--- config.mk ---
export PLATFORM = asap7
export DESIGN_NAME = bit_diff_engine_flat
export DESIGN_NICKNAME = d
export VERILOG_FILES = /design/src/rtl/bit_diff_engine_pkg.sv /design/src/rtl/bit_diff_engine_if.sv /design/src/rtl/bit_diff_fifo.sv /design/src/rtl/bit_diff_engine.sv /design/src/flat_wrapper.sv
export SDC_FILE = /design/constraint.sdc
export NUM_CORES = 1
export LEC_CHECK = 0
export ABC_AREA = 0
export BUFFER_PORTS_ARGS = -buffer_cell BUFx3_ASAP7_75t_R
export CORE_ASPECT_RATIO = 1.25
export CORE_MARGIN = 1
export CORE_UTILIZATION = 35
export CORNER = TC
export CTS_BUF_LIST = BUFx8_ASAP7_75t_R
export CTS_CLUSTER_DIAMETER = 30
export DETAILED_ROUTE_END_ITERATION = 8
export GPL_ROUTABILITY_DRIVEN = 1
export SLEW_MARGIN = 20
export SYNTH_ARGS = -nofsm -noshare
export SYNTH_HDL_FRONTEND = slang
export SYNTH_HIERARCHICAL = 1
export SYNTH_MINIMUM_KEEP_SIZE = 0
export SYNTH_SLANG_ARGS = --single-unit
--- constraint.sdc ---
# times in ps, capacitances in fF
create_clock -name clk -period 390 [get_ports clk]
set_input_delay 58.5 -clock clk [delete_from_list [all_inputs] [get_ports clk]]
set_output_delay 58.5 -clock clk [all_outputs]
set_load 0.5 [all_outputs]
--- src/rtl/bit_diff_engine_pkg.sv ---
// bit_diff_engine_pkg: shared FSM state type and result-width helper
package bit_diff_engine_pkg;
  typedef enum logic [1:0] {IDLE, COMPUTE, PUSH} state_t;
  function automatic int rw_width(input int width);
    return $clog2(2 * width + 1);
  endfunction
endpackage

--- src/rtl/bit_diff_engine_if.sv ---
// bit_diff_engine_if: input stream, result stream and status signals of the engine
interface bit_diff_engine_if
  import bit_diff_engine_pkg::*;
#(
  parameter int WIDTH       = 32,
  parameter int FIFO_DEPTH  = 16,
  parameter int COUNT_WIDTH = 32
);
  localparam int RW = rw_width(WIDTH);
  localparam int LW = $clog2(FIFO_DEPTH) + 1;
  logic                   in_valid;
  logic                   in_ready;
  logic [WIDTH-1:0]       in_data;
  logic                   out_valid;
  logic                   out_ready;
  logic signed [RW-1:0]   out_result;
  logic [LW-1:0]          fifo_level;
  logic [COUNT_WIDTH-1:0] count;
  modport master (
    output in_valid, in_data, out_ready,
    input  in_ready, out_valid, out_result, fifo_level, count
  );
  modport slave (
    input  in_valid, in_data, out_ready,
    output in_ready, out_valid, out_result, fifo_level, count
  );
endinterface

--- src/rtl/bit_diff_fifo.sv ---
// bit_diff_fifo: first-word-fall-through FIFO with occupancy output
module bit_diff_fifo #(
  parameter int DW    = 8,
  parameter int DEPTH = 16
) (
  input  logic                   clk,
  input  logic                   rst,
  input  logic                   push,
  input  logic                   pop,
  input  logic [DW-1:0]          din,
  output logic [DW-1:0]          dout,
  output logic                   valid,
  output logic [$clog2(DEPTH):0] level
);
  localparam int AW = $clog2(DEPTH);
  localparam int LW = AW + 1;
  logic [DW-1:0] mem [DEPTH];
  logic [AW-1:0] wr_ptr, rd_ptr;
  logic          wr, rd;
  assign valid = level != '0;
  assign rd    = pop && valid;
  assign wr    = push && (level != LW'(DEPTH) || rd);
  assign dout  = valid ? mem[rd_ptr] : '0;
  // pointers wrap naturally at DEPTH; level tracks pushes minus pops
  always_ff @(posedge clk or posedge rst)
    if (rst) begin
      wr_ptr <= '0;
      rd_ptr <= '0;
      level  <= '0;
    end else begin
      wr_ptr <= wr_ptr + AW'(wr);
      rd_ptr <= rd_ptr + AW'(rd);
      level  <= level + LW'(wr) - LW'(rd);
    end
  // storage needs no reset: the head is masked while empty
  always_ff @(posedge clk)
    if (wr) mem[wr_ptr] <= din;
endmodule

--- src/rtl/bit_diff_engine.sv ---
// bit_diff_engine: ones-minus-zeros per word, queued in a FWFT FIFO; BIT_DIFF_ENGINE_STATS_EN builds the result counter
module bit_diff_engine
  import bit_diff_engine_pkg::*;
#(
  parameter int WIDTH          = 32,
  parameter int BITS_PER_CYCLE = 4,
  parameter int FIFO_DEPTH     = 16,
  parameter int COUNT_WIDTH    = 32
) (
  input logic              clk,
  input logic              rst,
  bit_diff_engine_if.slave bus
);
  localparam int N  = WIDTH / BITS_PER_CYCLE;
  localparam int RW = rw_width(WIDTH);
  localparam int LW = $clog2(FIFO_DEPTH) + 1;
  localparam int BW = N > 1 ? $clog2(N) : 1;
  state_t               state, state_nxt;
  logic [WIDTH-1:0]     data;
  logic signed [RW-1:0] diff, diff_nxt;
  logic [BW-1:0]        beat;
  logic                 accept, last, push;
  assign bus.in_ready = state == IDLE && bus.fifo_level < LW'(FIFO_DEPTH);
  assign accept       = bus.in_valid && bus.in_ready;
  assign last         = beat == BW'(N - 1);
  assign push         = state == PUSH;
  // one word in flight: accept, N compute beats, one push cycle
  always_comb begin
    state_nxt = state == IDLE    ? (accept ? COMPUTE : IDLE) :
                state == COMPUTE ? (last ? PUSH : COMPUTE) : IDLE;
  end
  // each set bit of the chunk adds +1, each clear bit -1
  always_comb begin
    diff_nxt = diff - RW'(BITS_PER_CYCLE);
    for (int i = 0; i < BITS_PER_CYCLE; i++) diff_nxt = diff_nxt + (data[i] ? RW'(2) : RW'(0));
  end
  // latch the word on accept, then consume it LSB chunk first
  always_ff @(posedge clk or posedge rst)
    if (rst) begin
      state <= IDLE;
      data  <= '0;
      diff  <= '0;
      beat  <= '0;
    end else begin
      state <= state_nxt;
      if (accept) begin
        data <= bus.in_data;
        diff <= '0;
        beat <= '0;
      end else if (state == COMPUTE) begin
        data <= data >> BITS_PER_CYCLE;
        diff <= diff_nxt;
        beat <= beat + BW'(1);
      end
    end
  bit_diff_fifo #(.DW(RW), .DEPTH(FIFO_DEPTH)) u_fifo (
    .clk   (clk),
    .rst   (rst),
    .push  (push),
    .pop   (bus.out_ready),
    .din   (diff),
    .dout  (bus.out_result),
    .valid (bus.out_valid),
    .level (bus.fifo_level)
  );
`ifdef BIT_DIFF_ENGINE_STATS_EN
  logic [COUNT_WIDTH-1:0] cnt;
  // every push lands in the FIFO, so pushes are the completed results
  always_ff @(posedge clk or posedge rst)
    if (rst) cnt <= '0;
    else if (push) cnt <= cnt + COUNT_WIDTH'(1);
  assign bus.count = cnt;
`else
  assign bus.count = COUNT_WIDTH'(0);
`endif
endmodule

--- src/flat_wrapper.sv ---
// flat-port wrapper written by rule: the top's interface ports become plain ports
module bit_diff_engine_flat import bit_diff_engine_pkg::*;
#(
  parameter int WIDTH          = 32,
  parameter int BITS_PER_CYCLE = 4,
  parameter int FIFO_DEPTH     = 16,
  parameter int COUNT_WIDTH    = 32
)
  (clk, rst, bus_in_valid, bus_in_data, bus_out_ready, bus_in_ready, bus_out_valid, bus_out_result, bus_fifo_level, bus_count);
  bit_diff_engine_if #(.WIDTH(WIDTH), .FIFO_DEPTH(FIFO_DEPTH), .COUNT_WIDTH(COUNT_WIDTH)) bus_i ();
  input logic clk;
  input logic rst;
  input wire logic [$bits(bus_i.in_valid)-1:0] bus_in_valid;
  input wire logic [$bits(bus_i.in_data)-1:0] bus_in_data;
  input wire logic [$bits(bus_i.out_ready)-1:0] bus_out_ready;
  output wire logic [$bits(bus_i.in_ready)-1:0] bus_in_ready;
  output wire logic [$bits(bus_i.out_valid)-1:0] bus_out_valid;
  output wire logic [$bits(bus_i.out_result)-1:0] bus_out_result;
  output wire logic [$bits(bus_i.fifo_level)-1:0] bus_fifo_level;
  output wire logic [$bits(bus_i.count)-1:0] bus_count;
  assign bus_i.in_valid = bus_in_valid;
  assign bus_i.in_data = bus_in_data;
  assign bus_i.out_ready = bus_out_ready;
  assign bus_in_ready = bus_i.in_ready;
  assign bus_out_valid = bus_i.out_valid;
  assign bus_out_result = bus_i.out_result;
  assign bus_fifo_level = bus_i.fifo_level;
  assign bus_count = bus_i.count;
  bit_diff_engine #(.WIDTH(WIDTH), .BITS_PER_CYCLE(BITS_PER_CYCLE), .FIFO_DEPTH(FIFO_DEPTH), .COUNT_WIDTH(COUNT_WIDTH)) u_core (.clk(clk), .rst(rst), .bus(bus_i));
endmodule
==> impl_metrics.env, run 1 <==
export IMPL_p_total_mw=2.427
export IMPL_initial_utilization_pct=35.40
export IMPL_crit_slowest_cell="DFFASRHQNx1"
export IMPL_finalCoreUtilization_pct=39.27
export IMPL_vias_per_cell=7.163
export IMPL_cts_made_buffers=17
export IMPL_crit_path_end_kind="output port"
export IMPL_fin_area_um2=140.2
export IMPL_slew_violations=0
export IMPL_worstReg2RegStart="u_core/data[0]$_DFFE_PP0P_"
export IMPL_clkSinkCount=169
export IMPL_wirelength_um=2879
export IMPL_fmax_ghz=2.599
export IMPL_drive_gt1_share_pct=31.39
export IMPL_die_height_um=23.25
export IMPL_ant_nets=0
export IMPL_cts_tree="built"
export IMPL_crit_fanout=7
export IMPL_leakagePower_nw=117.5
export IMPL_crit_cells=8
export IMPL_worstMarginPinSlew_ps=191.0
export IMPL_dr_total_vias=8854
export IMPL_final_instance_count_excl_fill=1236
export IMPL_drc=0
export IMPL_tns_ps=0
export IMPL_drt_iter0_drc=244
export IMPL_timing_final_crit_share_pct=98.67
export IMPL_syn2layout_area_growth_pct=10.93
export IMPL_dpl_cell_area_um2=133.2
export IMPL_dp_hpwl_um=1796
export IMPL_insertion_delay_ps=68
export IMPL_dp_cells=1191
export IMPL_final_nets=1106
export IMPL_synth_top_area_share_pct=25.83
export IMPL_cp_required_ps=332
export IMPL_syn_avg_cell_area_um2=0.1291
export IMPL_synth_top_area_cell="DFFHQNx1"
export IMPL_clock_skew_ps=6.986
export IMPL_num_rows=78
export IMPL_synthCells=979
export IMPL_n_antenna_cell=0
export IMPL_maxSlewHeadroom_pct=40.32
export IMPL_syn_area_um2=126.4
export IMPL_dpl_worst_slack_ps=20.36
export IMPL_hold_violations=0
export IMPL_ctsHoldBuffers=0
export IMPL_grt_use_total_pct=7.902
export IMPL_yosys_warnings=34
export IMPL_synthTopCellsByCount="INVx1 (149), DFFHQNx1 (112), NAND2x1 (90)"
export IMPL_core_area_um2=357.1
export IMPL_synth_most_common_cell="INVx1"
export IMPL_fin_ws_ps=5.204
export IMPL_synthArstFlopShare_pct=33.73
export IMPL_gr_total_overflow=0
export IMPL_path_cells="BUFx6f > BUFx4f > BUFx10 > NAND2x1 > OA211x2 > OA33x2 > AND3x1 > BUFx3"
export IMPL_slowest_delay_ps=59
export IMPL_startpoint="u_core/u_fifo/rd_ptr[1]$_DFF_PP0_"
export IMPL_arrival_ps=326
export IMPL_grt_max_degree=45
export IMPL_h_tree_depth=4
export IMPL_critical_path_class="reg -> out"
export IMPL_clockBufferDepth=2
export IMPL_clockRootBuffer="BUFx8"
export IMPL_worst_ir_drop_vdd_uv=4341
export IMPL_synth_area_leaders="DFFHQNx1 (26%), DFFASRHQNx1 (17%), NAND2x1 (6.2%)"
export IMPL_drt_pass1_iterations=4
export IMPL_rsz0062_at_grt="yes"
export IMPL_start_kind="register"
export IMPL_gp_congestion=0.5564
export IMPL_fin_crit_ps=384.8
export IMPL_status="complete, no violations"
export IMPL_path_clk_slew_ps=22
export IMPL_p_per_area_nw_per_um2=17310
export IMPL_wl_per_cell_um=2.329
export IMPL_io_buffers=49
export IMPL_r2r_end="u_core/diff[5]$_DFFE_PP0P_"
export IMPL_crit_buf_inv=4
export IMPL_timing_hold_ws_ps=10.06
export IMPL_ys_types=49
export IMPL_ys_ff_latch=169
export IMPL_hold_depth=2
export IMPL_hp_class="in -> reg"
export IMPL_dieWidth_um=19.00
export IMPL_rr_worst_depth=9
export IMPL_grt_pass1_vias=8003
export IMPL_r2r_slack_ps=17
export IMPL_drv_cap=0
export IMPL_dieArea_um2=441.7
export IMPL_cp_top_family="buffers and inverters"
export IMPL_final_setup_viol_count=0
export IMPL_crit_end="bus_out_result[6]"
export IMPL_ys_seq_area_share_pct=42.92
export IMPL_synth_ff_type="DFFHQNx1"
export IMPL_grt_pass1_wl_um=4396
export IMPL_ioPinCount=82
-- layout by cell type (no fill, tap or decap), types with 9 or more instances in the layout --
cell / n
TIELOx1: 32
AO32x1: 26
OA211x2: 61
NAND2x1: 90
INVx2: 9
BUFx3: 66
AND3x1: 89
OR3x1: 16
BUFx8: 20
TIEHIx1: 57
OA33x2: 14
XNOR2x2: 13
AO21x2: 55
INVx1: 149
OA21x2: 43
NOR2x1: 13
AO21x1: 61
OR4x1: 16
DFFHQNx1: 112
DFFASRHQNx1: 57
-- worst min-delay path by stage --
stage | from | endpoint | slack (ps)
6_report | bus_in_data[29] | u_core/data[29]$_DFFE_PP0P_ | 10
3_5_place_dp | u_core/diff[0]$_DFFE_PP0P_ | u_core/diff[0]$_DFFE_PP0P_ | 62
4_1_cts | bus_in_data[29] | u_core/data[29]$_DFFE_PP0P_ | 7
3_3_place_gp | u_core/diff[0]$_DFFE_PP0P_ | u_core/diff[0]$_DFFE_PP0P_ | 60
5_1_grt | bus_in_data[29] | u_core/data[29]$_DFFE_PP0P_ | 5
2_1_floorplan | u_core/diff[0]$_DFFE_PP0P_ | u_core/diff[0]$_DFFE_PP0P_ | 57
-- power breakdown --
part | internal [mW] | switching [mW] | total [mW]
Sequential | 0.712 | 0.0893 | 0.801
Clock | 0.171 | 0.200 | 0.371
Combinational | 0.619 | 0.636 | 1.26
-- layout make-up --
cell class,instances,area (um2)
Sequential cell,169,54.27
Clock buffer,18,3.149
Clock inverter,14,1.064
Inverter,156,7.057
Tap cell,156,4.549
Multi-Input combinational cell,553,57.05
Tie cell,89,3.893
Fill cell,1778,216.8
Timing Repair Buffer,81,9.215
-- worst reg2reg max path, stage delays in order (launching register included) --
cell,delay (ps)
DFFASRHQNx1,73
FAx1,69
XOR2x2,44
OR2x2,21
FAx1,26
INVx1,20
AND5x1,39
AO21x1,19
XNOR2x2,35
OA21x2,23
-- cells by family (layout without fill, tap and decap cells) --
group | Yosys count | in the layout | share of synthesized area (%)
buf+inv | 254 | 269 | 11.84
simple gates | 255 | 255 | 18.45
flops | 169 | 169 | 42.92
fa+ha+maj | 3 | 3 | 0.4844
xor+xnor | 18 | 18 | 2.295
compound gates | 277 | 277 | 23.90
other cells | 3 | 89 | 0.1038
-- sequential cells by signal, summed over array words and instances, names as in the netlist --
name / flops
u_core/u_fifo/mem: 112
u_core/u_fifo/wr_ptr: 4
u_core/state: 2
u_core/diff: 7
u_core/beat: 3
u_core/u_fifo/rd_ptr: 4
u_core/u_fifo/level: 5
u_core/data: 32
-- routing by layer --
layer  wire length (um)  GRT usage, %
M2                 1129         17.79
M4                  245         2.477
M3                 1434         16.14
M6                    0             0
M7                    0             0
M5                   69         2.168
-- repair_timing --
action / CTS / global route
cloned: 7 / 2
pin swaps: 5 / 1
setup endpoints to repair: 7 / 7
setup buffers: 3 / 1
resized for setup: 3 / 5
(Power assumes the default switching activity.)
==> run 2: changes to the inputs <==
--- a/constraint.sdc
+++ b/constraint.sdc
@@ -4,2 +4,2 @@
 set_output_delay 58.5 -clock clk [all_outputs]
-set_load 0.5 [all_outputs]
+set_load 10 [all_outputs]
==> run 2 against run 1 <==
Against the previous run: utilization increased by 0.098 points; design area up 0.25%; combinational power rose by 13%; critical path type unchanged; critical endpoint is now bus_out_result[2].
==> impl_metrics.env, run 2 (synthesis results as in run 1) <==
export IMPL_dr_total_vias=8947
export IMPL_tns_ps=0
export IMPL_final_common_cell="INVx1"
export IMPL_largest_register="u_core/u_fifo/mem"
export IMPL_rsz0062_at_grt="yes"
export IMPL_final_cell_mix="INVx1 (150), DFFHQNx1 (112), AND3x1 (89), NAND2x1 (81)"
export IMPL_wl_per_cell_um=2.316
export IMPL_dieArea_um2=441.7
export IMPL_reg_largest_list="u_core/u_fifo/mem: 112 flops, u_core/data: 32 flops, u_core/diff: 7 flops"
export IMPL_cts_made_buffers=17
export IMPL_dp_hpwl_um=1861
export IMPL_h_tree_depth=4
export IMPL_drive_gt1_share_pct=32.00
export IMPL_drt_pass1_iterations=4
export IMPL_crit_fanout=8
export IMPL_grt_pass1_vias=7998
export IMPL_clockBufferDepth=2
export IMPL_status="complete, no violations"
export IMPL_fin_crit_ps=389.2
export IMPL_leakagePower_nw=117.9
export IMPL_ant_nets=0
export IMPL_maxSlewHeadroom_pct=38.80
export IMPL_final_setup_viol_count=0
export IMPL_p_total_mw=2.606
export IMPL_gp_congestion=0.5798
export IMPL_crit_slowest_cell="DFFASRHQNx1"
export IMPL_grt_pass1_wl_um=4306
export IMPL_initial_utilization_pct=35.40
export IMPL_vias_per_cell=7.250
export IMPL_die_height_um=23.25
export IMPL_timing_final_crit_share_pct=99.80
export IMPL_clockRootBuffer="BUFx8"
export IMPL_largest_reg_flops=112
export IMPL_worst_ir_drop_vdd_uv=5247
export IMPL_wirelength_um=2858
export IMPL_wl_m3_um=1430
export IMPL_path_cells="BUFx6f > BUFx6f > BUFx16f > NAND2x1 > OA211x2 > OA33x2 > AND3x1 > BUFx6f"
export IMPL_io_buffers=49
export IMPL_slowest_delay_ps=59
export IMPL_path_clk_slew_ps=21
export IMPL_n_antenna_cell=0
export IMPL_drv_cap=0
export IMPL_cp_required_ps=332
export IMPL_cp_common_cell="BUFx6f"
export IMPL_wl_m2_um=1116
export IMPL_gr_total_overflow=0
export IMPL_worstMarginPinSlew_ps=195.8
export IMPL_finalCoreUtilization_pct=39.37
export IMPL_critical_path_class="reg -> out"
export IMPL_grt_use_total_pct=7.756
export IMPL_clock_skew_ps=5.679
export IMPL_syn2layout_area_growth_pct=11.21
export IMPL_drc=0
export IMPL_final_instance_count_excl_fill=1234
export IMPL_crit_path_end_kind="output port"
export IMPL_dp_cells=1193
export IMPL_core_area_um2=357.1
export IMPL_final_nets=1104
export IMPL_dieWidth_um=19.00
export IMPL_num_rows=78
export IMPL_cp_top_family="buffers and inverters"
export IMPL_drt_iter0_drc=273
export IMPL_arrival_ps=331
export IMPL_p_per_area_nw_per_um2=18530
export IMPL_hold_violations=0
export IMPL_route_m4_wl_um=240
export IMPL_clkSinkCount=169
export IMPL_start_kind="register"
export IMPL_slew_violations=0
export IMPL_crit_buf_inv=4
export IMPL_fmax_ghz=2.569
export IMPL_ioPinCount=82
export IMPL_hp_class="in -> reg"
export IMPL_insertion_delay_ps=65
export IMPL_cts_tree="built"
export IMPL_grt_max_degree=45
run 2: changes by cell type in the layout (fill, tap and decap cells not counted), moves of 2 or more:
| cell | delta |
|---|---|
| BUFx3 | -7 |
| BUFx6f | +7 |
| BUFx8 | -2 |
| INVx3 | -2 |
| NAND2x1 | -9 |
| NAND2x2 | +9 |
run 2: final timing paths:
path | start | endpoint | slack, ps | depth (start not counted)
min reg2reg | u_core/diff[0]$_DFFE_PP0P_ | u_core/diff[0]$_DFFE_PP0P_ | 60 | 1
max reg2reg | u_core/data[0]$_DFFE_PP0P_ | u_core/diff[5]$_DFFE_PP0P_ | 17 | 9
max | u_core/u_fifo/rd_ptr[1]$_DFF_PP0_ | bus_out_result[2] | 0.8 | 8
min | bus_in_data[29] | u_core/data[29]$_DFFE_PP0P_ | 12 | 2
min in group asynchronous | rst | u_core/u_fifo/wr_ptr[1]$_DFF_PP0_ | 23 | 2
max in group asynchronous | rst | u_core/diff[6]$_DFFE_PP0P_ | 308 | 2
run 2: repair_timing:
item | 4_1_cts | 5_1_grt
resized for setup | 23 | 12
setup endpoints to repair | 7 | 7
setup buffers | 2 | 1
hold buffers | 0 | 0
gates cloned | 4 | 2
pin swaps | 0 | 5
run 2: worst reg2reg max path: cells and delay by family (launching register included):
kind / cells / stage delay, ps
compound gates: 2 / 42
simple gates: 2 / 49
buf+inv: 1 / 19
flops: 1 / 74
xor+xnor: 2 / 68
fa+ha+maj: 2 / 100
run 2: layout make-up:
cell class / instances / area, um2
multi-input combinational: 553 / 57.58
tie: 89 / 3.893
fill: 1745 / 216.5
tap: 156 / 4.549
clock inverter: 14 / 1.064
sequential: 169 / 54.27
inverter: 156 / 7.057
timing repair buffer: 79 / 9.040
clock buffer: 18 / 3.149
run 2: per-layer routing:
layer | GRT usage [%] | part of all wire, %
M7 | 0 | 0
M6 | 0 | 0
M5 | 1.974 | 2.4
M4 | 2.442 | 8.4
M3 | 15.92 | 50
M2 | 17.48 | 39
run 2: per-stage QoR:
step | hold WS [ps] | setup WS [ps] | cell area, um2
5_1_grt | 6.656 | -7.707 | 140.6
2_1_floorplan | 57.28 | -13.08 | 130.3
3_3_place_gp | 60.07 | 27.53 | 133.4
3_5_place_dp | 60.76 | 23.19 | 133.4
6_report | 11.84 | 0.7802 | 140.6
4_1_cts | 8.631 | 1.093 | 139.3
run 2: report_power, final:
part           internal, mW  switching (mW)
Combinational         0.636           0.795
Sequential            0.712          0.0918
Clock                 0.171           0.199
Total                  1.52            1.09
==> run 3: changes to the inputs <==
--- a/constraint.sdc
+++ b/constraint.sdc
@@ -4,2 +4,2 @@
 set_output_delay 58.5 -clock clk [all_outputs]
-set_load 10 [all_outputs]
+set_load 2 [all_outputs]
==> run 3 against run 2 <==
Against the previous run: the run now ends with setup timing unresolved; register-to-register slack better by 4 ps; flip-flop and latch count unchanged; utilization up 0.098 points; power down 5.9%; critical path depth down 1; combinational power down 13%; clock-buffer cell count up 1; worst hold slack better by 1.1 ps; wire length down 2.0%; highest routed layer unchanged; design area up 0.25%.
==> impl_metrics.env, run 3 (synthesis results as in run 1) <==
export IMPL_rsz0062_at_grt="yes"
export IMPL_crit_buf_inv=3
export IMPL_swShare_pct=39.00
export IMPL_combPwrFrac_pct=51.1
export IMPL_hp_class="in -> reg"
export IMPL_leakagePower_nw=117.3
export IMPL_fin_ws_ps=-0.3113
export IMPL_slowest_delay_ps=71
export IMPL_cp_top_family="compound AO/OA/AOI/OAI gates"
export IMPL_start_kind="register"
export IMPL_tns_ps=-0.3113
export IMPL_clockRootBuffer="BUFx8"
export IMPL_largest_register="u_core/u_fifo/mem"
export IMPL_grt_pass1_vias=8045
export IMPL_fmax_ghz=2.562
export IMPL_hold_violations=0
export IMPL_num_rows=78
export IMPL_drive_gt1_share_pct=31.70
export IMPL_h_tree_depth=4
export IMPL_path_cells="BUFx6f > BUFx16f > NAND2x1 > OA211x2 > OA33x2 > AND3x1 > BUFx3"
export IMPL_slew_violations=0
export IMPL_drt_pass1_iterations=5
export IMPL_timing_final_crit_share_pct=100.1
export IMPL_maxSlewHeadroom_pct=38.85
export IMPL_drv_cap=0
export IMPL_reg_largest_list="u_core/u_fifo/mem: 112 flops, u_core/data: 32 flops, u_core/diff: 7 flops"
export IMPL_cts_tree="built"
export IMPL_fin_crit_ps=390.3
export IMPL_cp_required_ps=332
export IMPL_ctsHoldBuffers=0
export IMPL_final_cell_mix="INVx1 (146), DFFHQNx1 (112), NAND2x1 (89), AND3x1 (89), BUFx3 (70)"
export IMPL_p_per_area_nw_per_um2=17400
export IMPL_insertion_delay_ps=66
export IMPL_dp_hpwl_um=1822
export IMPL_largest_reg_flops=112
export IMPL_worstMarginPinSlew_ps=195.7
export IMPL_n_antenna_cell=0
export IMPL_drt_iter0_drc=187
export IMPL_drc=0
export IMPL_status="finished with violations"
export IMPL_syn2layout_area_growth_pct=11.49
export IMPL_final_nets=1105
export IMPL_dieWidth_um=19.00
export IMPL_crit_fanout=19
export IMPL_gp_congestion=0.5523
export IMPL_cts_made_buffers=17
export IMPL_io_buffers=49
export IMPL_switchingPower_mw=0.9566
export IMPL_grt_pass1_wl_um=4361
export IMPL_final_setup_viol_count=1
export IMPL_p_int_mw=1.496
export IMPL_wirelength_um=2801
export IMPL_clock_skew_ps=4.906
export IMPL_grt_use_total_pct=7.811
export IMPL_final_common_cell="INVx1"
export IMPL_ioPinCount=82
export IMPL_crit_path_end_kind="output port"
export IMPL_clkSinkCount=169
export IMPL_ant_nets=0
export IMPL_grt_max_degree=45
export IMPL_critical_path_class="reg -> out"
export IMPL_violations="setup timing"
export IMPL_vias_per_cell=7.093
export IMPL_die_height_um=23.25
export IMPL_dieArea_um2=441.7
export IMPL_clockBufferDepth=2
export IMPL_initial_utilization_pct=35.40
export IMPL_gr_total_overflow=0
export IMPL_dr_total_vias=8760
export IMPL_core_area_um2=357.1
export IMPL_power_frac_seq_pct=32.6
export IMPL_power_frac_clock_pct=16.3
export IMPL_path_clk_slew_ps=20
export IMPL_crit_slowest_cell="DFFASRHQNx1"
export IMPL_wl_per_cell_um=2.268
export IMPL_timing_hold_ws_ps=12.96
export IMPL_worst_ir_drop_vdd_uv=5748
export IMPL_arrival_ps=332
run 3: changes by cell type in the layout (fill, tap and decap cells not counted), sizes merged:
cell     previous run  this run
INV               170       165
CKINVDC             0         4
BUF                97        99
run 3: path summary, 6_finish.rpt:
kind | from | slack [ps] | cells past startpoint | endpoint
setup / recovery | u_core/u_fifo/rd_ptr[1]$_DFF_PP0_ | -0.3 | 7 | bus_out_result[5]
hold / removal | bus_in_data[30] | 13 | 2 | u_core/data[30]$_DFFE_PP0P_
setup reg to reg | u_core/u_fifo/level[3]$_DFF_PP0_ | 21 | 9 | u_core/u_fifo/level[4]$_DFF_PP0_
hold reg to reg | u_core/diff[0]$_DFFE_PP0P_ | 60 | 1 | u_core/diff[0]$_DFFE_PP0P_
max in group asynchronous | rst | 313 | 2 | u_core/data[13]$_DFFE_PP0P_
min in group asynchronous | rst | 20 | 2 | u_core/u_fifo/level[2]$_DFF_PP0_
run 3: worst reg2reg max path, stage by stage (launching register included):
cell and delay, ps:
DFFASRHQNx1 67, AND5x1 57, NOR2x1 24, OA21x2 30, OR2x2 26, FAx1 37, INVx1 15, OR4x2 45
AND2x2 22, XNOR2x2 28
run 3: routing by layer:
metal	track usage (%)	up-vias	wire [um]
M1	-	3375	-
M2	17.63	4871	1114
M3	16.40	462	1426
M4	2.283	52	208
M5	1.658	0	51
M6	0	0	0
M7	0	-	0
run 3: area by class of cell:
cell class,count,area [um2]
clock buffer,19,3.324
clock inverter,13,2.202
fill,1761,216.1
inverter,156,7.057
multi-input combinational,553,57.11
sequential,169,54.27
tap,156,4.549
tie,89,3.893
timing repair buffer,80,8.544
run 3: stage by stage:
stage	cell area (um2)	utilization (%)	power, mW	cells	worst slack, ps
detailed placement	133.5	37.39	1.999	1195	24.42
floorplan	130.3	-	1.828	1065	-13.08
CTS	140.9	39.45	2.455	1235	0.5405
global placement	133.5	37.39	1.996	1195	27.64
global route	140.9	39.47	2.535	1235	-7.728
finish	140.9	39.47	2.453	1235	-0.3113
run 3: repair_timing:
action	4_1_cts	5_1_grt
pin swaps	2	0
gates cloned	6	0
endpoints found under the hold margin	0	0
endpoints found under the setup margin	7	7
setup buffers	3	0
resized for setup	5	2
run 3: power groups by stage:
stage	registers, mW	clock network, mW	logic, mW
after floorplan	0.796	0	1.03
final	0.801	0.399	1.25
after global routing	0.808	0.420	1.31
after CTS	0.801	0.405	1.25
after global placement	0.819	0	1.18
after detailed placement	0.820	0	1.18
